This design was run with a modified .lib file in place of the original IHP SG13G2 PDK's. Gate delays, capacitances and power were changed (see the excerpt below), so these are not the results of the original IHP SG13G2. The PDK's .lef, .gds and wire RC files are unchanged.

===== src/rtl/buzzer_if.sv =====
// Buzzer arbiter bus: host/player controls in, arbitration status out.
// master drives the controls, slave is the arbiter.
interface buzzer_if;
    logic        enable;
    logic [2:0]  player_count;
    logic [6:0]  answer_time;
    logic        open;
    logic [3:0]  buzz;
    logic        judge_ok;
    logic        judge_fail;
    logic        judge_skip;
    logic [1:0]  state;
    logic [2:0]  grant;
    logic [16:0] time_remain;
    logic [3:0]  false_start;
    logic [3:0]  locked;
    logic [1:0]  result;
    logic        result_valid;

    modport master (
        output enable, player_count, answer_time,
        output open, buzz, judge_ok, judge_fail, judge_skip,
        input  state, grant, time_remain,
        input  false_start, locked, result, result_valid
    );

    modport slave (
        input  enable, player_count, answer_time,
        input  open, buzz, judge_ok, judge_fail, judge_skip,
        output state, grant, time_remain,
        output false_start, locked, result, result_valid
    );
endinterface


===== src/rtl/buzzer_arbiter.sv =====
// Quiz buzzer arbiter: false-start detection, round-robin grant,
// per-answer ms countdown and one-cycle per-question result.
module buzzer_arbiter #(
    parameter int TICKS_PER_MS = 100_000
) (
    input  logic     clk,
    input  logic     rst,
    buzzer_if.slave  bus
);

    typedef enum logic [1:0] {
        IDLE    = 2'd0,
        ARMED   = 2'd1,
        GRANTED = 2'd2,
        DONE    = 2'd3
    } st_t;

    localparam int DW = (TICKS_PER_MS > 1) ? $clog2(TICKS_PER_MS) : 1;
    localparam logic [DW-1:0] DIV_LAST = DW'(TICKS_PER_MS - 1);

    st_t         st;
    logic [DW-1:0] div;
    logic [1:0]  rr_ptr;
    logic [2:0]  grant;
    logic [16:0] tr;
    logic [3:0]  fs;
    logic [3:0]  lk;
    logic [1:0]  res;
    logic        rv;

    logic [3:0]  valid;
    logic [6:0]  at_eff;
    logic [16:0] load;
    logic        tick;
    logic        expire;
    logic [3:0]  elig;
    logic [1:0]  win;
    logic [1:0]  idx;
    logic        found;
    logic [3:0]  lk_fail;
    logic [1:0]  jn;
    logic        fail_ev;

    always_comb begin
        valid = 4'b1111;
        unique case (1'b1)
            (bus.player_count <= 3'd2): valid = 4'b0011;
            (bus.player_count == 3'd3): valid = 4'b0111;
            (bus.player_count >= 3'd4): valid = 4'b1111;
        endcase
    end

    assign at_eff = (bus.answer_time == 7'd0) ? 7'd1 : bus.answer_time;
    assign load   = {10'd0, at_eff} * 17'd1000;

    assign tick   = ((st == ARMED) || (st == GRANTED)) && (div == DIV_LAST);
    assign expire = tick && (tr == 17'd1);

    assign elig = bus.buzz & valid & ~lk;

    // Round-robin: first eligible player at or after rr_ptr, wrapping.
    always_comb begin
        win   = rr_ptr;
        idx   = 2'd0;
        found = 1'b0;
        for (int k = 0; k < 4; k++) begin
            idx = rr_ptr + 2'(k);
            if (!found && elig[idx]) begin
                win   = idx;
                found = 1'b1;
            end
        end
    end

    always_comb begin
        lk_fail = lk;
        lk_fail[grant[1:0] - 2'd1] = 1'b1;
    end

    assign jn = {1'b0, bus.judge_ok} + {1'b0, bus.judge_fail}
              + {1'b0, bus.judge_skip};

    // Conflicting judge pulses count as none; expiry then still applies.
    assign fail_ev = ((jn == 2'd1) && bus.judge_fail)
                   || ((jn != 2'd1) && expire);

    always_ff @(posedge clk) begin
        if (rst || !bus.enable) begin
            st     <= IDLE;
            div    <= '0;
            rr_ptr <= 2'd0;
            grant  <= 3'd0;
            tr     <= 17'd0;
            fs     <= 4'd0;
            lk     <= 4'd0;
            res    <= 2'd0;
            rv     <= 1'b0;
        end else begin
            rv <= 1'b0;
            if ((st == ARMED) || (st == GRANTED)) begin
                div <= tick ? '0 : div + 1'b1;
                if (tick && (tr != 17'd0))
                    tr <= tr - 1'b1;
            end
            unique case (st)
                IDLE: begin
                    fs <= fs | (bus.buzz & valid);
                    lk <= lk | (bus.buzz & valid);
                    if (bus.open) begin
                        st  <= ARMED;
                        tr  <= load;
                        div <= '0;
                    end
                end
                ARMED: begin
                    if (|elig) begin
                        grant  <= {1'b0, win} + 3'd1;
                        rr_ptr <= win + 2'd1;
                        st     <= GRANTED;
                        tr     <= load;
                        div    <= '0;
                    end else if (!(|(valid & ~lk)) || expire) begin
                        st  <= DONE;
                        res <= 2'd3;
                        rv  <= 1'b1;
                    end
                end
                GRANTED: begin
                    if ((jn == 2'd1) && bus.judge_ok) begin
                        st  <= DONE;
                        res <= 2'd1;
                        rv  <= 1'b1;
                    end else if ((jn == 2'd1) && bus.judge_skip) begin
                        st  <= DONE;
                        res <= 2'd3;
                        rv  <= 1'b1;
                    end else if (fail_ev) begin
                        lk    <= lk_fail;
                        grant <= 3'd0;
                        if (|(valid & ~lk_fail)) begin
                            st  <= ARMED;
                            tr  <= load;
                            div <= '0;
                        end else begin
                            st  <= DONE;
                            res <= 2'd2;
                            rv  <= 1'b1;
                        end
                    end
                end
                DONE: begin
                    st    <= IDLE;
                    grant <= 3'd0;
                    lk    <= 4'd0;
                    fs    <= 4'd0;
                end
            endcase
        end
    end

    assign bus.state        = st;
    assign bus.grant        = grant;
    assign bus.time_remain  = tr;
    assign bus.false_start  = fs;
    assign bus.locked       = lk;
    assign bus.result       = res;
    assign bus.result_valid = rv;

endmodule

===== src/flat_wrapper.sv =====
// flat-port wrapper written by rule: the top's interface ports become plain ports
module buzzer_arbiter_flat 
#(
    parameter int TICKS_PER_MS = 100_000
)
  (clk, rst, bus_enable, bus_player_count, bus_answer_time, bus_open, bus_buzz, bus_judge_ok, bus_judge_fail, bus_judge_skip, bus_state, bus_grant, bus_time_remain, bus_false_start, bus_locked, bus_result, bus_result_valid);
  buzzer_if bus_i ();
  input  logic clk;
  input  logic rst;
  input wire logic [$bits(bus_i.enable)-1:0] bus_enable;
  input wire logic [$bits(bus_i.player_count)-1:0] bus_player_count;
  input wire logic [$bits(bus_i.answer_time)-1:0] bus_answer_time;
  input wire logic [$bits(bus_i.open)-1:0] bus_open;
  input wire logic [$bits(bus_i.buzz)-1:0] bus_buzz;
  input wire logic [$bits(bus_i.judge_ok)-1:0] bus_judge_ok;
  input wire logic [$bits(bus_i.judge_fail)-1:0] bus_judge_fail;
  input wire logic [$bits(bus_i.judge_skip)-1:0] bus_judge_skip;
  output wire logic [$bits(bus_i.state)-1:0] bus_state;
  output wire logic [$bits(bus_i.grant)-1:0] bus_grant;
  output wire logic [$bits(bus_i.time_remain)-1:0] bus_time_remain;
  output wire logic [$bits(bus_i.false_start)-1:0] bus_false_start;
  output wire logic [$bits(bus_i.locked)-1:0] bus_locked;
  output wire logic [$bits(bus_i.result)-1:0] bus_result;
  output wire logic [$bits(bus_i.result_valid)-1:0] bus_result_valid;
  assign bus_i.enable = bus_enable;
  assign bus_i.player_count = bus_player_count;
  assign bus_i.answer_time = bus_answer_time;
  assign bus_i.open = bus_open;
  assign bus_i.buzz = bus_buzz;
  assign bus_i.judge_ok = bus_judge_ok;
  assign bus_i.judge_fail = bus_judge_fail;
  assign bus_i.judge_skip = bus_judge_skip;
  assign bus_state = bus_i.state;
  assign bus_grant = bus_i.grant;
  assign bus_time_remain = bus_i.time_remain;
  assign bus_false_start = bus_i.false_start;
  assign bus_locked = bus_i.locked;
  assign bus_result = bus_i.result;
  assign bus_result_valid = bus_i.result_valid;
  buzzer_arbiter #(.TICKS_PER_MS(TICKS_PER_MS)) u_core (.clk(clk), .rst(rst), .bus(bus_i));
endmodule

===== config.mk =====
export PLATFORM = ihp-sg13g2
export DESIGN_NAME = buzzer_arbiter_flat
export DESIGN_NICKNAME = d
export VERILOG_FILES = /design/src/rtl/buzzer_if.sv /design/src/rtl/buzzer_arbiter.sv /design/src/flat_wrapper.sv
export SDC_FILE = /design/constraint.sdc
export NUM_CORES = 1
export LEC_CHECK = 0
export BUFFER_PORTS_ARGS = -buffer_cell sg13g2_buf_2
export CAP_MARGIN = 20
export CORE_MARGIN = 20
export CORE_UTILIZATION = 48
export CTS_CLUSTER_SIZE = 6
export DETAILED_ROUTE_END_ITERATION = 6
export LIB_FILES = /design/modified/sg13g2_stdcell_typ_1p20V_25C.lib
export PLACE_DENSITY = 0.75
export RECOVER_POWER = 50
export SYNTH_ARGS = -nofsm -noshare
export SYNTH_HDL_FRONTEND = slang
export SYNTH_SLANG_ARGS = --single-unit

===== constraint.sdc =====
create_clock -name clk -period 1.9 [get_ports clk]
set_clock_uncertainty 0.05 [all_clocks]
set_input_delay 0 -clock clk [delete_from_list [all_inputs] [get_ports clk]]
set_output_delay 0 -clock clk [all_outputs]
set_load 0.01 [all_outputs]

===== ihp-sg13g2_excerpts/config.mk =====
# Some lines of ihp-sg13g2/config.mk
# A value set with ?= is a default, which the design's own settings replace.
export DONT_USE_CELLS += \
sg13g2_lgcp_1 \
sg13g2_sighold \
sg13g2_slgcp_1 \
sg13g2_dfrbp_2
export MIN_ROUTING_LAYER    ?= Metal2
export MAX_ROUTING_LAYER    ?= Metal5

===== ihp-sg13g2_excerpts/tech.lef =====
# Some lines of ihp-sg13g2/lef/sg13g2_tech.lef
LAYER Metal2
  TYPE ROUTING ;
  DIRECTION VERTICAL ;
  PITCH 0.48 ;
  WIDTH 0.20 ;
END Metal2
LAYER Metal3
  TYPE ROUTING ;
  DIRECTION HORIZONTAL ;
  PITCH 0.42 ;
  WIDTH 0.20 ;
END Metal3
LAYER Metal4
  TYPE ROUTING ;
  DIRECTION VERTICAL ;
  PITCH 0.48 ;
  WIDTH 0.20 ;
END Metal4
LAYER Metal5
  TYPE ROUTING ;
  DIRECTION HORIZONTAL ;
  PITCH 0.42 ;
  WIDTH 0.20 ;
END Metal5
# Some lines of ihp-sg13g2/lef/sg13g2_stdcell.lef
SITE CoreSite
  CLASS CORE ;
  SIZE 0.48 BY 3.78 ;
END CoreSite

===== ihp-sg13g2_excerpts/setRC.tcl =====
# Some lines of ihp-sg13g2/setRC.tcl
# kohm/um and pF/um, for estimates until the routed wires are extracted.
set_layer_rc -layer Metal2 -resistance 2.53519E-03 -capacitance 1.69121E-04
set_layer_rc -layer Metal3 -resistance 1.54329E-03 -capacitance 1.82832E-04
set_layer_rc -layer Metal4 -resistance 6.31424E-04 -capacitance 1.66454E-04
set_layer_rc -layer Metal5 -resistance 6.84051E-04 -capacitance 8.57431E-05
set_wire_rc -signal -resistance 2.07259E-03 -capacitance 1.73072E-04
set_wire_rc -clock -resistance 2.48603E-03 -capacitance 1.44812E-04

===== ihp-sg13g2_excerpts/modified/cells.lib =====
/* Modified .lib (not the original IHP SG13G2 values) */
/* An excerpt, not the whole library; the values are the modified ones that the flow read. Cells:
   for some kinds of gate, the type with the most instances after synthesis (run 1). It also covers
   part of the worst setup path after synthesis (run 1). Delay tables are given for some arcs of
   that path, cut to the rows and columns near its slews and loads. Where several tables fit an
   arc's edges, the slowest sets its delay; tables that set no delay on this path are left out. The
   other tables are samples, cut to their first index points. Other cells, attributes and tables are
   omitted. */
/* /design/modified/sg13g2_stdcell_typ_1p20V_25C.lib (modified) */
library (sg13g2_stdcell_typ_1p20V_25C) {
  delay_model : table_lookup;
  capacitive_load_unit (1,pf);
  leakage_power_unit : "1pW";
  time_unit : "1ns";
  voltage_unit : "1V";
  input_threshold_pct_fall : 50;
  input_threshold_pct_rise : 50;
  nom_voltage : 1.2;
  output_threshold_pct_fall : 50;
  output_threshold_pct_rise : 50;
  slew_lower_threshold_pct_fall : 20;
  slew_lower_threshold_pct_rise : 20;
  slew_upper_threshold_pct_fall : 80;
  slew_upper_threshold_pct_rise : 80;
  power_lut_template (POWER_7x7ds1) {
    variable_1 : input_transition_time;
    variable_2 : total_output_net_capacitance;
  }
  lu_table_template (TIMING_DELAY_7x7ds1) {
    variable_1 : input_net_transition;
    variable_2 : total_output_net_capacitance;
  }
  power_lut_template (passive_POWER_7x1ds1) {
    variable_1 : input_transition_time;
  }
  cell (sg13g2_a21oi_1) {
    area : 9.072;
    cell_leakage_power : 96.1607;
    pin (Y) {
      direction : "output";
      function : "!((A1*A2)+B1)";
      max_capacitance : 0.3;
      timing () {
        related_pin : "A1";
        timing_sense : negative_unate;
        timing_type : combinational;
        cell_rise (TIMING_DELAY_7x7ds1) {
          index_1 ("0.0186, 0.0966, 0.174");
          index_2 ("0.001, 0.0234, 0.039");
          values ( \
            "0.03659, 0.139388, 0.209614", \
            "0.0566653, 0.164706, 0.235263", \
            "0.0676545, 0.185993, 0.257447" \
          );
        }
      }
      internal_power () {
        related_pin : "B1";
        rise_power (POWER_7x7ds1) {
          index_1 ("0.0186, 0.0966");
          index_2 ("0.001, 0.0234");
          values ( \
            "0.00149925, 0.00179838", \
            "0.00145951, 0.00163201" \
          );
        }
      }
    }
    pin (A1) {
      direction : "input";
      capacitance : 0.00213988;
    }
    pin (A2) {
      direction : "input";
      capacitance : 0.00216514;
    }
    pin (B1) {
      direction : "input";
      capacitance : 0.00204359;
    }
  }
  cell (sg13g2_and2_1) {
    area : 9.072;
    cell_leakage_power : 127.977;
    pin (X) {
      direction : "output";
      function : "(A*B)";
      max_capacitance : 0.3;
    }
    pin (A) {
      direction : "input";
      capacitance : 0.00216118;
    }
    pin (B) {
      direction : "input";
      capacitance : 0.0021557;
    }
  }
  cell (sg13g2_and4_1) {
    area : 14.5152;
    pin (X) {
      direction : "output";
      function : "(A*B*C*D)";
      max_capacitance : 0.3;
      timing () {
        related_pin : "D";
        timing_sense : positive_unate;
        timing_type : combinational;
        cell_rise (TIMING_DELAY_7x7ds1) {
          index_1 ("0.174, 0.3294");
          index_2 ("0.001, 0.0234");
          values ( \
            "0.118533, 0.171626", \
            "0.138415, 0.193217" \
          );
        }
      }
    }
    pin (A) {
      direction : "input";
      capacitance : 0.0020143;
    }
    pin (B) {
      direction : "input";
      capacitance : 0.00212142;
    }
    pin (C) {
      direction : "input";
      capacitance : 0.00211751;
    }
    pin (D) {
      direction : "input";
      capacitance : 0.00212428;
    }
  }
  cell (sg13g2_buf_1) {
    area : 7.2576;
    cell_leakage_power : 71.7061;
    pin (X) {
      direction : "output";
      function : "A";
      max_capacitance : 0.3;
    }
    pin (A) {
      direction : "input";
      capacitance : 0.00162964;
    }
  }
  cell (sg13g2_buf_8) {
    area : 23.5872;
    pin (X) {
      direction : "output";
      function : "A";
      max_capacitance : 2.4;
      timing () {
        related_pin : "A";
        timing_sense : positive_unate;
        timing_type : combinational;
        cell_rise (TIMING_DELAY_7x7ds1) {
          index_1 ("0.0186, 0.0966");
          index_2 ("0.001, 0.1872");
          values ( \
            "0.0413441, 0.0952461", \
            "0.0693221, 0.124094" \
          );
        }
      }
    }
    pin (A) {
      direction : "input";
      capacitance : 0.00616736;
    }
  }
  cell (sg13g2_dfrbpq_1) {
    area : 48.9888;
    cell_leakage_power : 255.258;
    pin (Q) {
      direction : "output";
      function : "IQ";
      max_capacitance : 0.3;
      timing () {
        related_pin : "CLK";
        timing_sense : non_unate;
        timing_type : rising_edge;
        cell_rise (TIMING_DELAY_7x7ds1) {
          index_1 ("0.0186, 0.0966, 0.174");
          index_2 ("0.001, 0.0234");
          values ( \
            "0.104729, 0.148443", \
            "0.129902, 0.174", \
            "0.1471, 0.191118" \
          );
        }
      }
    }
    pin (CLK) {
      direction : "input";
      capacitance : 0.00191108;
      internal_power () {
        rise_power (passive_POWER_7x1ds1) {
          index_1 ("0.0186, 0.0966, 0.174");
          values ( \
            "0.00938978, 0.00906142, 0.00908386" \
          );
        }
      }
    }
    pin (D) {
      direction : "input";
      capacitance : 0.000979538;
    }
    pin (RESET_B) {
      direction : "input";
      capacitance : 0.0035098;
    }
    ff (IQ,IQN) {
      clear : "RESET_B'";
      clocked_on : "CLK";
      next_state : "D";
    }
  }
  cell (sg13g2_inv_1) {
    area : 5.4432;
    cell_leakage_power : 31.5016;
    pin (Y) {
      direction : "output";
      function : "!(A)";
      max_capacitance : 0.3;
      timing () {
        related_pin : "A";
        timing_sense : negative_unate;
        timing_type : combinational;
        cell_rise (TIMING_DELAY_7x7ds1) {
          index_1 ("0.0186, 0.0966, 0.174");
          index_2 ("0.001, 0.0234");
          values ( \
            "0.0158348, 0.0653706", \
            "0.0306717, 0.0980818", \
            "0.0380837, 0.123993" \
          );
        }
      }
    }
    pin (A) {
      direction : "input";
      capacitance : 0.00206456;
    }
  }
  cell (sg13g2_mux2_1) {
    area : 18.144;
    cell_leakage_power : 152.73;
    pin (X) {
      direction : "output";
      function : "(!S*A0)+(S*A1)";
      max_capacitance : 0.3;
      timing () {
        related_pin : "A0";
        timing_sense : positive_unate;
        timing_type : combinational;
        cell_rise (TIMING_DELAY_7x7ds1) {
          index_1 ("0.0186, 0.0966, 0.174");
          index_2 ("0.001, 0.0234, 0.039");
          values ( \
            "0.0878716, 0.166418, 0.21579", \
            "0.127371, 0.206288, 0.255768", \
            "0.154251, 0.234161, 0.283799" \
          );
        }
      }
    }
    pin (A0) {
      direction : "input";
      capacitance : 0.00258591;
    }
    pin (A1) {
      direction : "input";
      capacitance : 0.00268269;
    }
    pin (S) {
      direction : "input";
      capacitance : 0.00469679;
    }
  }
  cell (sg13g2_nand2_1) {
    area : 7.2576;
    cell_leakage_power : 38.1854;
    pin (Y) {
      direction : "output";
      function : "!(A*B)";
      max_capacitance : 0.3;
    }
    pin (A) {
      direction : "input";
      capacitance : 0.00303023;
    }
    pin (B) {
      direction : "input";
      capacitance : 0.00312703;
    }
  }
  cell (sg13g2_nand3b_1) {
    area : 12.7008;
    pin (Y) {
      direction : "output";
      function : "!(!A_N*B*C)";
      max_capacitance : 0.3;
      timing () {
        related_pin : "C";
        timing_sense : negative_unate;
        timing_type : combinational;
        cell_fall (TIMING_DELAY_7x7ds1) {
          index_1 ("0.0186, 0.0966");
          index_2 ("0.001, 0.0234, 0.039");
          values ( \
            "0.0427666, 0.139381, 0.205563", \
            "0.0605074, 0.161135, 0.227673" \
          );
        }
      }
    }
    pin (A_N) {
      direction : "input";
      capacitance : 0.00233369;
    }
    pin (B) {
      direction : "input";
      capacitance : 0.00312174;
    }
    pin (C) {
      direction : "input";
      capacitance : 0.00313933;
    }
  }
  cell (sg13g2_nor2_1) {
    area : 7.2576;
    cell_leakage_power : 52.2418;
    pin (Y) {
      direction : "output";
      function : "!(A+B)";
      max_capacitance : 0.3;
      internal_power () {
        related_pin : "B";
        rise_power (POWER_7x7ds1) {
          index_1 ("0.0186, 0.0966, 0.174");
          index_2 ("0.001, 0.0234, 0.039");
          values ( \
            "0.00141704, 0.00168208, 0.00168367", \
            "0.00136412, 0.0015214, 0.00154393", \
            "0.00146187, 0.00150737, 0.00151945" \
          );
        }
      }
    }
    pin (A) {
      direction : "input";
      capacitance : 0.00215888;
    }
    pin (B) {
      direction : "input";
      capacitance : 0.00207253;
    }
  }
  cell (sg13g2_nor4_2) {
    area : 21.7728;
    pin (Y) {
      direction : "output";
      function : "!(A+B+C+D)";
      max_capacitance : 0.6;
      timing () {
        related_pin : "B";
        timing_sense : negative_unate;
        timing_type : combinational;
        cell_rise (TIMING_DELAY_7x7ds1) {
          index_1 ("0.0966, 0.174");
          index_2 ("0.001, 0.0468");
          values ( \
            "0.154173, 0.477252", \
            "0.173492, 0.502096" \
          );
        }
      }
    }
    pin (A) {
      direction : "input";
      capacitance : 0.0040888;
    }
    pin (B) {
      direction : "input";
      capacitance : 0.00405918;
    }
    pin (C) {
      direction : "input";
      capacitance : 0.00402716;
    }
    pin (D) {
      direction : "input";
      capacitance : 0.00392912;
    }
  }
  cell (sg13g2_o21ai_1) {
    area : 9.072;
    cell_leakage_power : 84.8488;
    pin (Y) {
      direction : "output";
      function : "!((A1+A2)*B1)";
      max_capacitance : 0.3;
      timing () {
        related_pin : "A1";
        timing_sense : negative_unate;
        timing_type : combinational;
        cell_rise (TIMING_DELAY_7x7ds1) {
          index_1 ("0.0186, 0.0966");
          index_2 ("0.001, 0.0234");
          values ( \
            "0.0608258, 0.203501", \
            "0.086767, 0.232989" \
          );
        }
      }
    }
    pin (A1) {
      direction : "input";
      capacitance : 0.00269724;
    }
    pin (A2) {
      direction : "input";
      capacitance : 0.00267248;
    }
    pin (B1) {
      direction : "input";
      capacitance : 0.0025677;
    }
  }
  cell (sg13g2_or2_1) {
    area : 9.072;
    cell_leakage_power : 64.3412;
    pin (X) {
      direction : "output";
      function : "(A+B)";
      max_capacitance : 0.3;
    }
    pin (A) {
      direction : "input";
      capacitance : 0.00172812;
    }
    pin (B) {
      direction : "input";
      capacitance : 0.00160798;
    }
  }
  cell (sg13g2_or3_1) {
    area : 12.7008;
    pin (X) {
      direction : "output";
      function : "(A+B+C)";
      max_capacitance : 0.3;
      timing () {
        related_pin : "C";
        timing_sense : positive_unate;
        timing_type : combinational;
        cell_fall (TIMING_DELAY_7x7ds1) {
          index_1 ("0.0186, 0.0966");
          index_2 ("0.001, 0.0234, 0.039");
          values ( \
            "0.0777216, 0.129278, 0.15578", \
            "0.0975004, 0.149506, 0.175799" \
          );
        }
      }
    }
    pin (A) {
      direction : "input";
      capacitance : 0.00181596;
    }
    pin (B) {
      direction : "input";
      capacitance : 0.00176934;
    }
    pin (C) {
      direction : "input";
      capacitance : 0.00168216;
    }
  }
  cell (sg13g2_tiehi) {
    area : 7.2576;
    cell_leakage_power : 43.5496;
    pin (L_HI) {
      direction : "output";
      function : "1";
    }
  }
  cell (sg13g2_xnor2_1) {
    area : 14.5152;
    cell_leakage_power : 179.186;
    pin (Y) {
      direction : "output";
      function : "!(A^B)";
      max_capacitance : 0.3;
    }
    pin (A) {
      direction : "input";
      capacitance : 0.00404769;
    }
    pin (B) {
      direction : "input";
      capacitance : 0.00366358;
    }
  }
  cell (sg13g2_xor2_1) {
    area : 14.5152;
    pin (X) {
      direction : "output";
      function : "(A^B)";
      max_capacitance : 0.3;
      timing () {
        related_pin : "B";
        timing_sense : positive_unate;
        timing_type : combinational;
        when : "!A";
        cell_rise (TIMING_DELAY_7x7ds1) {
          index_1 ("0.0186, 0.0966");
          index_2 ("0.001, 0.0234");
          values ( \
            "0.0741102, 0.201314", \
            "0.105114, 0.234468" \
          );
        }
      }
    }
    pin (A) {
      direction : "input";
      capacitance : 0.00413659;
    }
    pin (B) {
      direction : "input";
      capacitance : 0.00369764;
    }
  }
}

Results with the modified .lib:
### Word level (Yosys, flattened, before mapping)

Cells that the tools add are included.

* $add $sub $neg: 10
* multiply operators: 1
* magnitude comparators: 8
* equality and inequality tests: 18
* muxes and demuxes: 67
* bitwise logic cells: 9
* reduce and logical (&&, ||, !) cells: 35

Operators by type and width (count)
* 17-bit 2-to-1 mux: 16
* 17-bit case mux with 3 select lines: 2
* 2-bit 2-to-1 mux: 15
* 4-bit case mux with 3 select lines: 2
* 17-bit by 1-bit adder with 17-bit output (second input constant): 1
* 17-bit by 1-bit == test with 1-bit output (second input constant): 1
* 17-bit == test (second input constant): 1
* 17-bit nonzero test: 1
* 17-bit by 1-bit subtractor with 17-bit output (second input constant): 1
* 4-bit AND: 4
* 2-bit by 3-bit less-than comparator with 1-bit output (second input constant): 5
* 7-bit by 7-bit multiplier with 14-bit output (second input constant): 1
* 1-bit 2-to-1 mux: 14
* 3-bit 2-to-1 mux: 4
* 4-bit 2-to-1 mux: 3
* 2-bit inequality test (second input constant): 6
* 4-bit OR: 3
* 4-bit OR reduction: 3
* 1-bit logical AND: 11
* 5-bit AND reduction: 2
* 3-bit case mux with 3 select lines: 1
* 1-bit binary-select mux with 2-bit select: 4
* 4-bit NOT: 2
* 2-bit case mux with 4 select lines: 1
* other kinds (30): 44

* register bits after elaboration: 52
* input port bits: 21
* output and inout bits: 33
* logic and storage cells: 157

### Longest topological paths before layout

Gate-level depths: netlist (run 1).

* word-level depth: 19
* gate-level depth with buffers: 15
* depth with buffers taken out: 10

### Least setup slack after synthesis (run 1)

Ideal clock, no wire load.

* path type: reg2reg
* from: register u_core.st[0], in the netlist u_core.bus.state[0]
* to: register u_core.tr[14], in the netlist u_core.bus.time_remain[14]
* setup time: 78 ps
* arrival time: 1323 ps
* required time: 1772 ps
* slack: 450 ps
* stages on the path, launching flop included: 14
* buffers on the path: 3
* period minus slack after synthesis: 1450 ps
* path through: dfrbpq_1 -> buf_8 -> xor2_1 -> nand4_1 -> nor4_2 -> and4_1 -> buf_2 -> nand3b_1 -> or3_1 -> buf_1 -> nor2_2 -> xor2_1 -> nand2b_1 -> nand3_1

* cells in the longest elaborated chain, start to end: 11
* elaborated cells on any way between the ends: 18
* those cells by class: 2 x eq/ne; 9 x mux; 7 x reduce/logical

Ends and longest elaborated chain
* from (decl): RTL line buzzer_arbiter.sv:21 `st_t st;`
* from (signal assigned): RTL line buzzer_arbiter.sv:89 `st <= IDLE;`
* from (signal assigned): RTL line buzzer_arbiter.sv:110 `st <= ARMED;`
* from (signal assigned): RTL line buzzer_arbiter.sv:119 `st <= GRANTED;`
* 2-bit by 1-bit == test with 1-bit output / 2-bit == test (equally long branches): RTL line buzzer_arbiter.sv:56, buzzer_arbiter.sv:100, buzzer_arbiter.sv:105
* 1-bit logical OR: RTL line buzzer_arbiter.sv:56, buzzer_arbiter.sv:100
* 1-bit logical AND: RTL line buzzer_arbiter.sv:56 `assign tick = ((st == ARMED) || (st == GRANTED)) && (div == DIV_LAST);`
* 1-bit logical AND: RTL line buzzer_arbiter.sv:102 `if (tick && (tr != 17'd0))`
* 17-bit 2-to-1 mux: RTL line buzzer_arbiter.sv:102
* 17-bit 2-to-1 mux: RTL line buzzer_arbiter.sv:100 `if ((st == ARMED) || (st == GRANTED)) begin`
* 17-bit 2-to-1 mux: RTL line buzzer_arbiter.sv:140 `if (|(valid & ~lk_fail)) begin`
* 17-bit 2-to-1 mux: RTL line buzzer_arbiter.sv:137 `end else if (fail_ev) begin`
* 17-bit 2-to-1 mux: RTL line buzzer_arbiter.sv:133 `end else if ((jn == 2'd1) && bus.judge_skip) begin`
* 17-bit 2-to-1 mux: RTL line buzzer_arbiter.sv:129 `if ((jn == 2'd1) && bus.judge_ok) begin`
* 17-bit case mux with 3 select lines (*): RTL line buzzer_arbiter.sv:105 `unique case (st)`
* to (signal assigned): RTL line buzzer_arbiter.sv:103 `tr <= tr - 1'b1;`
* to (signal assigned): RTL line buzzer_arbiter.sv:111 `tr <= load;`
* to (signal assigned): RTL line buzzer_arbiter.sv:142 `tr <= load;`
* to (decl): RTL line buzzer_arbiter.sv:25 `logic [16:0] tr;`

Every way passes the cells marked *; elsewhere a longest branch is shown, timed or not.
A chain may end at the register's enable or synchronous reset.

### Worst setup path after layout (run 1)

* from: register u_core.st[0], in the netlist u_core.bus.state[0]
* to: register u_core.tr[15], in the netlist u_core.bus.time_remain[15]

The elaborated chain is that of the path after synthesis.

### Cells and area after synthesis (run 1), for the excerpt's cell types

Instances and area
* nor2_1: count 80, total area 580.6 µm²
* nand2_1: count 64, total area 464.5 µm²
* a21oi_1: count 58, total area 526.2 µm²
* o21ai_1: count 53, total area 480.8 µm²
* dfrbpq_1: count 52, total area 2547.4 µm²
* buf_1: count 48, total area 348.4 µm²
* xnor2_1: count 34, total area 493.5 µm²
* inv_1: count 30, total area 163.3 µm²
* xor2_1: count 25, total area 362.9 µm²
* and2_1: count 17, total area 154.2 µm²
* or2_1: count 16, total area 145.2 µm²
* nand3b_1: count 10, total area 127.0 µm²
* mux2_1: count 9, total area 163.3 µm²
* and4_1: count 6, total area 87.1 µm²
* or3_1: count 6, total area 76.2 µm²
* buf_8: count 2, total area 47.2 µm²
* nor4_2: count 1, total area 21.8 µm²
* tiehi: count 1, total area 7.3 µm²
* types not in the excerpt (16): count 192, total area 2053.1 µm²
* total: count 704, total area 8849.8 µm²

### Slew, load and delay along the worst setup path after synthesis (run 1)

Ideal clock, no wire load.

* path type: reg2reg
* clock arrival at the launching flip-flop: 0.0000 ns

Arcs
* dfrbpq_1: arc CLK -> Q, edges rise -> rise, slew at the input 0.0000 ns, fanout 2, output load 0.0163 pF, arc delay 0.1285 ns
* buf_8: arc A -> X, edges rise -> rise, slew at the input 0.0508 ns, fanout 10, output load 0.0262 pF, arc delay 0.0602 ns
* xor2_1: arc B -> X, edges rise -> rise, slew at the input 0.0207 ns, fanout 4, output load 0.0124 pF, arc delay 0.1396 ns
* nand4_1: arc C -> Y, edges rise -> fall, slew at the input 0.1281 ns, fanout 3, output load 0.0116 pF, arc delay 0.1419 ns
* nor4_2: arc B -> Y, edges fall -> rise, slew at the input 0.1183 ns, fanout 4, output load 0.0109 pF, arc delay 0.2297 ns
* and4_1: arc D -> X, edges rise -> rise, slew at the input 0.1829 ns, fanout 1, output load 0.0019 pF, arc delay 0.1218 ns
* buf_2: arc A -> X, edges rise -> rise, slew at the input 0.0228 ns, fanout 4, output load 0.0105 pF, arc delay 0.0538 ns
* nand3b_1: arc C -> Y, edges rise -> fall, slew at the input 0.0249 ns, fanout 4, output load 0.0099 pF, arc delay 0.0826 ns
* or3_1: arc C -> X, edges fall -> fall, slew at the input 0.0796 ns, fanout 1, output load 0.0016 pF, arc delay 0.0946 ns
* buf_1: arc A -> X, edges fall -> fall, slew at the input 0.0211 ns, fanout 3, output load 0.0106 pF, arc delay 0.0572 ns
* nor2_2: arc B -> Y, edges fall -> rise, slew at the input 0.0313 ns, fanout 1, output load 0.0038 pF, arc delay 0.0504 ns
* xor2_1: arc B -> X, edges rise -> rise, slew at the input 0.0423 ns, fanout 1, output load 0.0033 pF, arc delay 0.0967 ns
* nand2b_1: arc B -> Y, edges rise -> fall, slew at the input 0.0570 ns, fanout 1, output load 0.0030 pF, arc delay 0.0414 ns
* nand3_1: arc C -> Y, edges fall -> rise, slew at the input 0.0259 ns, fanout 1, output load 0.0010 pF, arc delay 0.0242 ns

* arrival time: 1.3228 ns
* required time: 1.7725 ns
* slack: 0.4497 ns

Results with the modified .lib:
==> qor.yml, run 1 <==
nWellTaps: 0
slew_violations: 0
rsz0062_at_grt: "no"
min_to: "u_core.bus.false_start[2]"
clock_latency_ns: 0.16
pin_count: 54
ff2ff_setup_slack_ns: 0.20
yosysTopAreaCell: "dfrbpq_1"
required_ns: 1.93
die_h_um: 176
setup_viol: 0
yosys-top-cells-area: "dfrbpq_1 29%, nor2_1 6.6%, a21oi_1 5.9%, xnor2_1 5.6%, o21ai_1 5.4%"
syn_avg_cell_area_um2: 12.6
ys_ff_latch: 52
dr.pass1.iters: 5
antenna_left: 0
crit_path_end_kind: "flop"
path_class: "reg -> reg"
hold_slack_ns: 0.0222
globalplace.congestion: 0.503
ys_seq_area_frac: 0.288
powerDensity_nw_per_um2: 232
path_clk_slew_ns: 0.03
drv_fanout: 0
reg2reg_depth: 8
yosysWarnings: 1
io_buffers: 53
htreeDepth: 3
routed_wl_um: 18900
final_util: 0.539
max-clock-path-buffers: 2
rows: 35
syn_area_um2: 8850
diodes: 0
crit_arrival_ns: 1.72
viasPerCell: 6.38
critPathLaunchType: "flop"
core_um2: 17900
yosysUniqueCellTypes: 34
min_period_over_period: 0.894
hp-class: "in -> reg"
area_growth_pct: 8.98
crit-reg2reg-launch: "u_core.bus.state[0]"
synthCells: 704
hp-start: "bus_player_count[2]"
antenna_found_initial: 0
pre_cts_ws_ns: 0.223
cts_setup_buffers: 0
max_cap_violations: 0
grt_pass1_wl_um: 30500
grt_use_total: 0.0820
grt_max_degree: 9
dp_hpwl_um: 15400
cts_root_buffer: "buf_4"
status: "finished, final reports clean"
fmax_mhz: 589
holdPathStages: 4
cp_max_fo: 6
layout_common_cells: "80 x nor2_1, 80 x buf_1, 64 x nand2_1"
fin_tns_setup_ns: 0
relSlewSlack: 0.878
die_x_um: 176
setup_slack_ns: 0.201
worstMarginPinSlew_ns: 0.307
ir_drop_v: 0.00281
cts_resized: 0
cts_buffers: 9
hold_violations: 0
start_util: 0.494
fillerInstances: 1092
dieArea_um2: 30900
nets: 826
drive_gt1_frac: 0.0471
grt-ovfl-total: 0
synth_top_area_share: 0.288
reg2reg_to: "u_core.bus.time_remain[15]"
cts_sinks: 52
finalCriticalPeriod_ns: 1.70
cts_tree: "done"
avgRoutedWirePerCell_um: 23.5
drtIter0Drc: 371
grt_pass1_vias: 4870
remaining_drc_errors: 0
via_count: 5149
leakagePower_uw: 0.396
[report_power, final]
group	total, µW	internal (µW)	switching, µW
Sequential	1310	1300	18.7
Combinational	556	208	348
Clock	372	169	202
[sequential cells by signal (all words and copies together), names as in the netlist]
register	flops
u_core.bus.false_start	4
u_core.bus.grant	3
u_core.bus.locked	4
u_core.bus.result	2
u_core.bus.result_valid	1
u_core.bus.state	2
u_core.bus.time_remain	17
u_core.div	17
u_core.rr_ptr	2
[worst max-delay path: stages (launching register included)]
cell	delay [ns]
dfrbpq_1	0.14
xor2_1	0.17
nand4_1	0.17
nor2_2	0.19
nand4_1	0.23
nor4_1	0.28
mux2_1	0.26
o21ai_1	0.10
a21oi_1	0.04
[stage by stage]
step | power, µW | instance area [µm²] | cells
after floorplan | 1720 | 9220 | 755
after global placement | 1850 | 9500 | 791
after detailed placement | 1870 | 9500 | 791
after CTS | 2250 | 9710 | 807
after global routing | 2360 | 9650 | 807
final | 2240 | 9650 | 807
[Yosys cell counts (all sizes together)]
master / count
mux2: 9
inv: 30
o21ai: 53
or3: 6
nand3b: 10
and4: 6
a22oi: 21
nand2b: 22
and3: 9
buf: 65
xnor2: 34
dfrbpq: 52
nor2: 84
nor2b: 19
nand2: 64
xor2: 25
nand3: 32
nor3: 15
or2: 16
a221oi: 13
nand4: 9
or4: 6
a21o: 17
a21oi: 59
tiehi: 1
nor4: 10
and2: 17
[cells by family after synthesis]
| kind of cell | synth area share |
|---|---|
| xor gates and xnor gates | 0.0968 |
| muxes | 0.0185 |
| buffers and inverters | 0.0804 |
| other | 0.000820 |
| DFF | 0.288 |
| and+or+nand+nor | 0.329 |
| AOI/OAI and AO/OA | 0.187 |
[layer usage]
metal	share of wire	vias to the layer above	routed length, µm	global-route usage
Metal3	0.42	223	7860	0.120
Metal2	0.52	2335	9920	0.219
Metal4	0.060	2	1130	0.00117
Metal1	-	2589	-	-
Metal5	0.0011	-	20	0
[layout make-up]
class | instances | area (µm²) | area share
clock buffers | 9 | 131 | 0.0135
multi-input cells | 556 | 5580 | 0.579
flip-flops and latches | 52 | 2550 | 0.264
tie cells | 52 | 377 | 0.0391
repair buffers | 104 | 820 | 0.0850
inverters | 30 | 163 | 0.0169
clock inverters | 4 | 21.8 | 0.00226
[timing repair]
| action | CTS | global route |
|---|---|---|
| hold buffers | 3 | 0 |
| hold endpoints to repair | 3 | 0 |
| setup endpoints to repair | 0 | 0 |
[worst max path at each step]
stage                                    from                         end  slack (ns)
after CTS                 u_core.bus.state[0]  u_core.bus.time_remain[15]        0.19
after floorplan           u_core.bus.state[0]  u_core.bus.time_remain[14]        0.45
after detailed placement  u_core.bus.state[0]  u_core.bus.time_remain[15]        0.22
after global routing      u_core.bus.state[0]  u_core.bus.time_remain[15]        0.04
after global placement    u_core.bus.state[0]  u_core.bus.time_remain[15]        0.28
final                     u_core.bus.state[0]  u_core.bus.time_remain[15]        0.20
No activity file was read; power rests on OpenSTA's default activity.
==> run 2, diff against run 1 <==
CELL_PAD_IN_SITES_DETAIL_PLACEMENT = 0   (was default)
CELL_PAD_IN_SITES_GLOBAL_PLACEMENT = 1   (was default)
CORE_UTILIZATION = 47   (was 48)
PLACE_DENSITY = 0.91   (was 0.75)
Results with the modified .lib:
==> qor.yml, run 2 (synthesized netlist as in run 1, its figures left out) <==
die_h_um: 177
hold_violations: 0
grt-ovfl-total: 0
drv_fanout: 0
drive_gt1_frac: 0.0460
slew_violations: 0
nets: 823
dieArea_um2: 31400
fmax_mhz: 583
finalCriticalPeriod_ns: 1.72
fin_area_um2: 9620
via_count: 4982
required_ns: 1.93
layout_commonest_cell: "nor2_1"
cts_sinks: 52
htreeDepth: 3
grt_pass1_wl_um: 29800
drtIter0Drc: 368
area_growth_pct: 8.67
crit_arrival_ns: 1.74
seqPwrFrac: 0.589
cts_buffers: 9
cts_root_buffer: "buf_4"
start_util: 0.489
ir_drop_v: 0.00340
worstMarginPinSlew_ns: 0.287
fin_tns_setup_ns: 0
grt_max_degree: 9
crit_path_end_kind: "flop"
rsz0062_at_grt: "no"
nWellTaps: 0
cts_tree: "done"
avgRoutedWirePerCell_um: 23.0
swShare: 0.251
layout_common_cells: "80 x nor2_1, 77 x buf_1, 64 x nand2_1"
place_area_um2: 9480
clock_latency_ns: 0.15
rows: 35
globalplace.congestion: 0.475
diodes: 0
pwr-share-clk: 0.165
powerDensity_nw_per_um2: 232
max_cap_violations: 0
path_class: "reg -> reg"
pin_count: 54
power.internal_uw: 1670
dr.pass1.iters: 5
grt_use_total: 0.0794
hp-class: "in -> reg"
die_x_um: 177
core_um2: 18100
fillerInstances: 1112
dp_hpwl_um: 15200
relSlewSlack: 0.886
path_clk_slew_ns: 0.03
antenna_left: 0
routed_wl_um: 18500
pwr-share-comb: 0.246
critPathLaunchType: "flop"
remaining_drc_errors: 0
setup_viol: 0
status: "finished, final reports clean"
viasPerCell: 6.20
min_period_over_period: 0.903
leakagePower_uw: 0.403
io_buffers: 53
grt_pass1_vias: 4815
power.switching_uw: 561
max-clock-path-buffers: 2
cp_max_fo: 8
antenna_found_initial: 0
## run 2: worst max-delay path, cell delays in order (launching register included)
cell and delay (ns):
dfrbpq_1 0.14, xor2_1 0.17, nand4_1 0.17, nor4_2 0.31, a21oi_1 0.11, o21ai_1 0.13
a21oi_1 0.11, buf_1 0.12, nor2_1 0.16, nand2_1 0.05, a21oi_1 0.05, a21o_1 0.08
## run 2: power by group through the flow
stage	Combinational [µW]	Sequential [µW]	Clock (µW)
2_1_floorplan	397	1330	0
3_3_place_gp	529	1330	0
3_5_place_dp	543	1330	0
4_1_cts	549	1310	384
5_1_grt	618	1320	418
6_report	549	1310	369
## run 2: metrics by stage
stage                     std cells  setup WS, ns  hold WS [ns]   util  power (µW)
after CTS                       804         0.197       0.00378  0.535        2250
after detailed placement        788         0.212        0.0825  0.524        1870
after floorplan                 755         0.450        0.0204      -        1720
final                           804         0.184        0.0141  0.531        2230
after global routing            804        0.0283        0.0107  0.531        2350
after global placement          788         0.266        0.0788  0.524        1850
## run 2: routing by layer
layer   track usage  share of wire  vias up  routed length, µm
Metal1            -              -     2586                  -
Metal2        0.214           0.55     2220              10100
Metal3        0.115           0.41      174               7600
Metal4     0.000726          0.043        2                796
Metal5            0        0.00022        -                  4
## run 2: path summary, 6_finish.rpt
check	start	end	slack, ns	depth (start not counted)
worst max register to register	u_core.bus.state[0]	u_core.bus.time_remain[13]	0.18	11
worst min register to register	u_core.bus.false_start[2]	u_core.bus.false_start[2]	0.15	2
worst max-delay path	u_core.bus.state[0]	u_core.bus.time_remain[13]	0.18	11
worst min-delay path	bus_player_count[2]	u_core.bus.false_start[2]	0.01	4
## run 2: repair_timing
item | CTS | global route
gates resized for setup | 0 | 0
setup endpoints to repair | 0 | 0
hold buffers | 3 | 0
endpoints found under the hold margin | 3 | 0
setup buffers | 0 | 0
## run 2: layout make-up
type	count	area (µm²)	area share
inverter	30	163	0.0170
clock buffer	9	131	0.0136
clock inverter	4	21.8	0.00226
sequential	52	2550	0.265
tie	52	377	0.0392
multi-input combinational	556	5580	0.580
timing repair buffer	101	798	0.0830
==> run 3, diff against run 2 <==
PLACE_DENSITY = default   (was 0.91)
PLACE_DENSITY_LB_ADDON = 0.1   (was default)
Results with the modified .lib:
==> qor.yml, run 3 (synthesized netlist as in run 1, its figures left out) <==
status: "finished, final reports clean"
die_x_um: 177
ff2ff_setup_slack_ns: 0.17
pre_cts_ws_ns: 0.161
pwr-share-clk: 0.167
crit_arrival_ns: 1.74
io_buffers: 53
swShare: 0.256
wl_metal2_um: 9990
layout_common_cells: "81 x buf_1, 80 x nor2_1, 64 x nand2_1"
min_to: "u_core.bus.false_start[2]"
fin_tns_setup_ns: 0
reg2reg_depth: 10
cts_setup_buffers: 0
grt_max_degree: 9
area_growth_pct: 9.29
power.internal_uw: 1680
rows: 35
seq_area_um2: 2550
finalPower_uw: 2250
drv_fanout: 0
crit_path_end_kind: "flop"
remaining_drc_errors: 0
viasPerCell: 6.21
grt_use_total: 0.0837
dieArea_um2: 31400
antenna_left: 0
cp_max_fo: 6
max_cap_violations: 0
cts_root_buffer: "buf_4"
die_h_um: 177
antenna_found_initial: 0
setup_slack_ns: 0.173
rsz0062_at_grt: "no"
instances_no_fill: 809
grt_pass1_wl_um: 31000
nets: 828
required_ns: 1.92
relSlewSlack: 0.880
ir_drop_v: 0.00506
core_um2: 18100
clock_latency_ns: 0.15
hp-class: "in -> reg"
hp-start: "bus_player_count[2]"
cts_buffers: 9
avgRoutedWirePerCell_um: 24.1
globalplace.congestion: 0.498
diodes: 0
drtIter0Drc: 278
drive_gt1_frac: 0.0494
grt_pass1_vias: 4946
pwr-share-comb: 0.250
dr_wl_metal4_um: 691
finalCriticalPeriod_ns: 1.73
cts_sinks: 52
min_period_over_period: 0.909
path_class: "reg -> reg"
holdPathStages: 4
placed_cells: 793
reg2reg_to: "u_core.bus.time_remain[3]"
crit-reg2reg-launch: "u_core.bus.state[0]"
pin_count: 54
powerDensity_nw_per_um2: 233
dp_hpwl_um: 15700
start_util: 0.489
power.switching_uw: 578
cts_tree: "done"
multi_input_comb_area_um2: 5600
leakagePower_uw: 0.407
setup_viol: 0
hold_violations: 0
nWellTaps: 0
via_count: 5026
grt-ovfl-total: 0
worstMarginPinSlew_ns: 0.300
critPathLaunchType: "flop"
fmax_mhz: 579
slew_violations: 0
path_clk_slew_ns: 0.03
seqPwrFrac: 0.583
fillerInstances: 1082
routed_wl_um: 19500
route.metal3.wl_um: 8800
layout_commonest_cell: "buf_1"
max-clock-path-buffers: 2
htreeDepth: 3
dr.pass1.iters: 5
==> run 3: cell count changes in the layout (fill, tap and decap cells not counted), sizes merged <==
cell,delta
buf,+5
==> run 3: final cells by class <==
cell class              count  area share
multi-input cells         556       0.579
flip-flops and latches     52       0.263
repair buffers            106      0.0865
tie cells                  52      0.0390
inverters                  30      0.0169
clock buffers               9      0.0135
clock inverters             4     0.00225
==> run 3: worst max-delay path by stage <==
stage | start | end | slack, ns
after global routing | u_core.bus.state[0] | u_core.bus.time_remain[3] | 0.05
final | u_core.bus.state[0] | u_core.bus.time_remain[3] | 0.17
after CTS | u_core.bus.state[0] | u_core.bus.time_remain[15] | 0.12
after detailed placement | u_core.bus.state[0] | u_core.bus.time_remain[15] | 0.16
after global placement | u_core.bus.state[0] | u_core.bus.time_remain[15] | 0.19
after floorplan | u_core.bus.state[0] | u_core.bus.time_remain[14] | 0.45
==> run 3: stage by stage <==
stage          utilization  instance area, µm²  hold slack, ns
6_report             0.534                9670          0.0174
5_1_grt              0.534                9670          0.0129
4_1_cts              0.537                9720         0.00536
3_5_place_dp         0.526                9520          0.0862
3_3_place_gp         0.526                9520          0.0803
2_1_floorplan            -                9220          0.0204
==> run 3: metal layers <==
metal | share of wire | track usage | vias to the layer above
Metal1 | - | - | 2592
Metal2 | 0.51 | 0.207 | 2281
Metal3 | 0.45 | 0.136 | 153
Metal4 | 0.035 | 0.000145 | 0
Metal5 | 0 | 0 | -
==> run 3: worst max-delay path, stage by stage (launching register included) <==
cell      delay [ns]
dfrbpq_1        0.14
xor2_1          0.18
nand4_1         0.17
nor2_2          0.21
nand4_1         0.28
nand3b_1        0.13
or2_1           0.10
or2_1           0.08
xor2_1          0.10
mux2_1          0.15
nor2_2          0.05
==> run 3: timing repair <==
item / CTS / global route
resized for setup: 0 / 1
hold endpoints to repair: 3 / 0
hold buffers: 3 / 0
endpoints found under the setup margin: 0 / 1
==> run 3: power by group through the flow <==
stage               Clock (µW)  Sequential [µW]  Combinational, µW
floorplan                    0             1330                397
global placement             0             1320                548
detailed placement           0             1330                555
CTS                        396             1310                563
global route               430             1310                637
finish                     377             1310                564
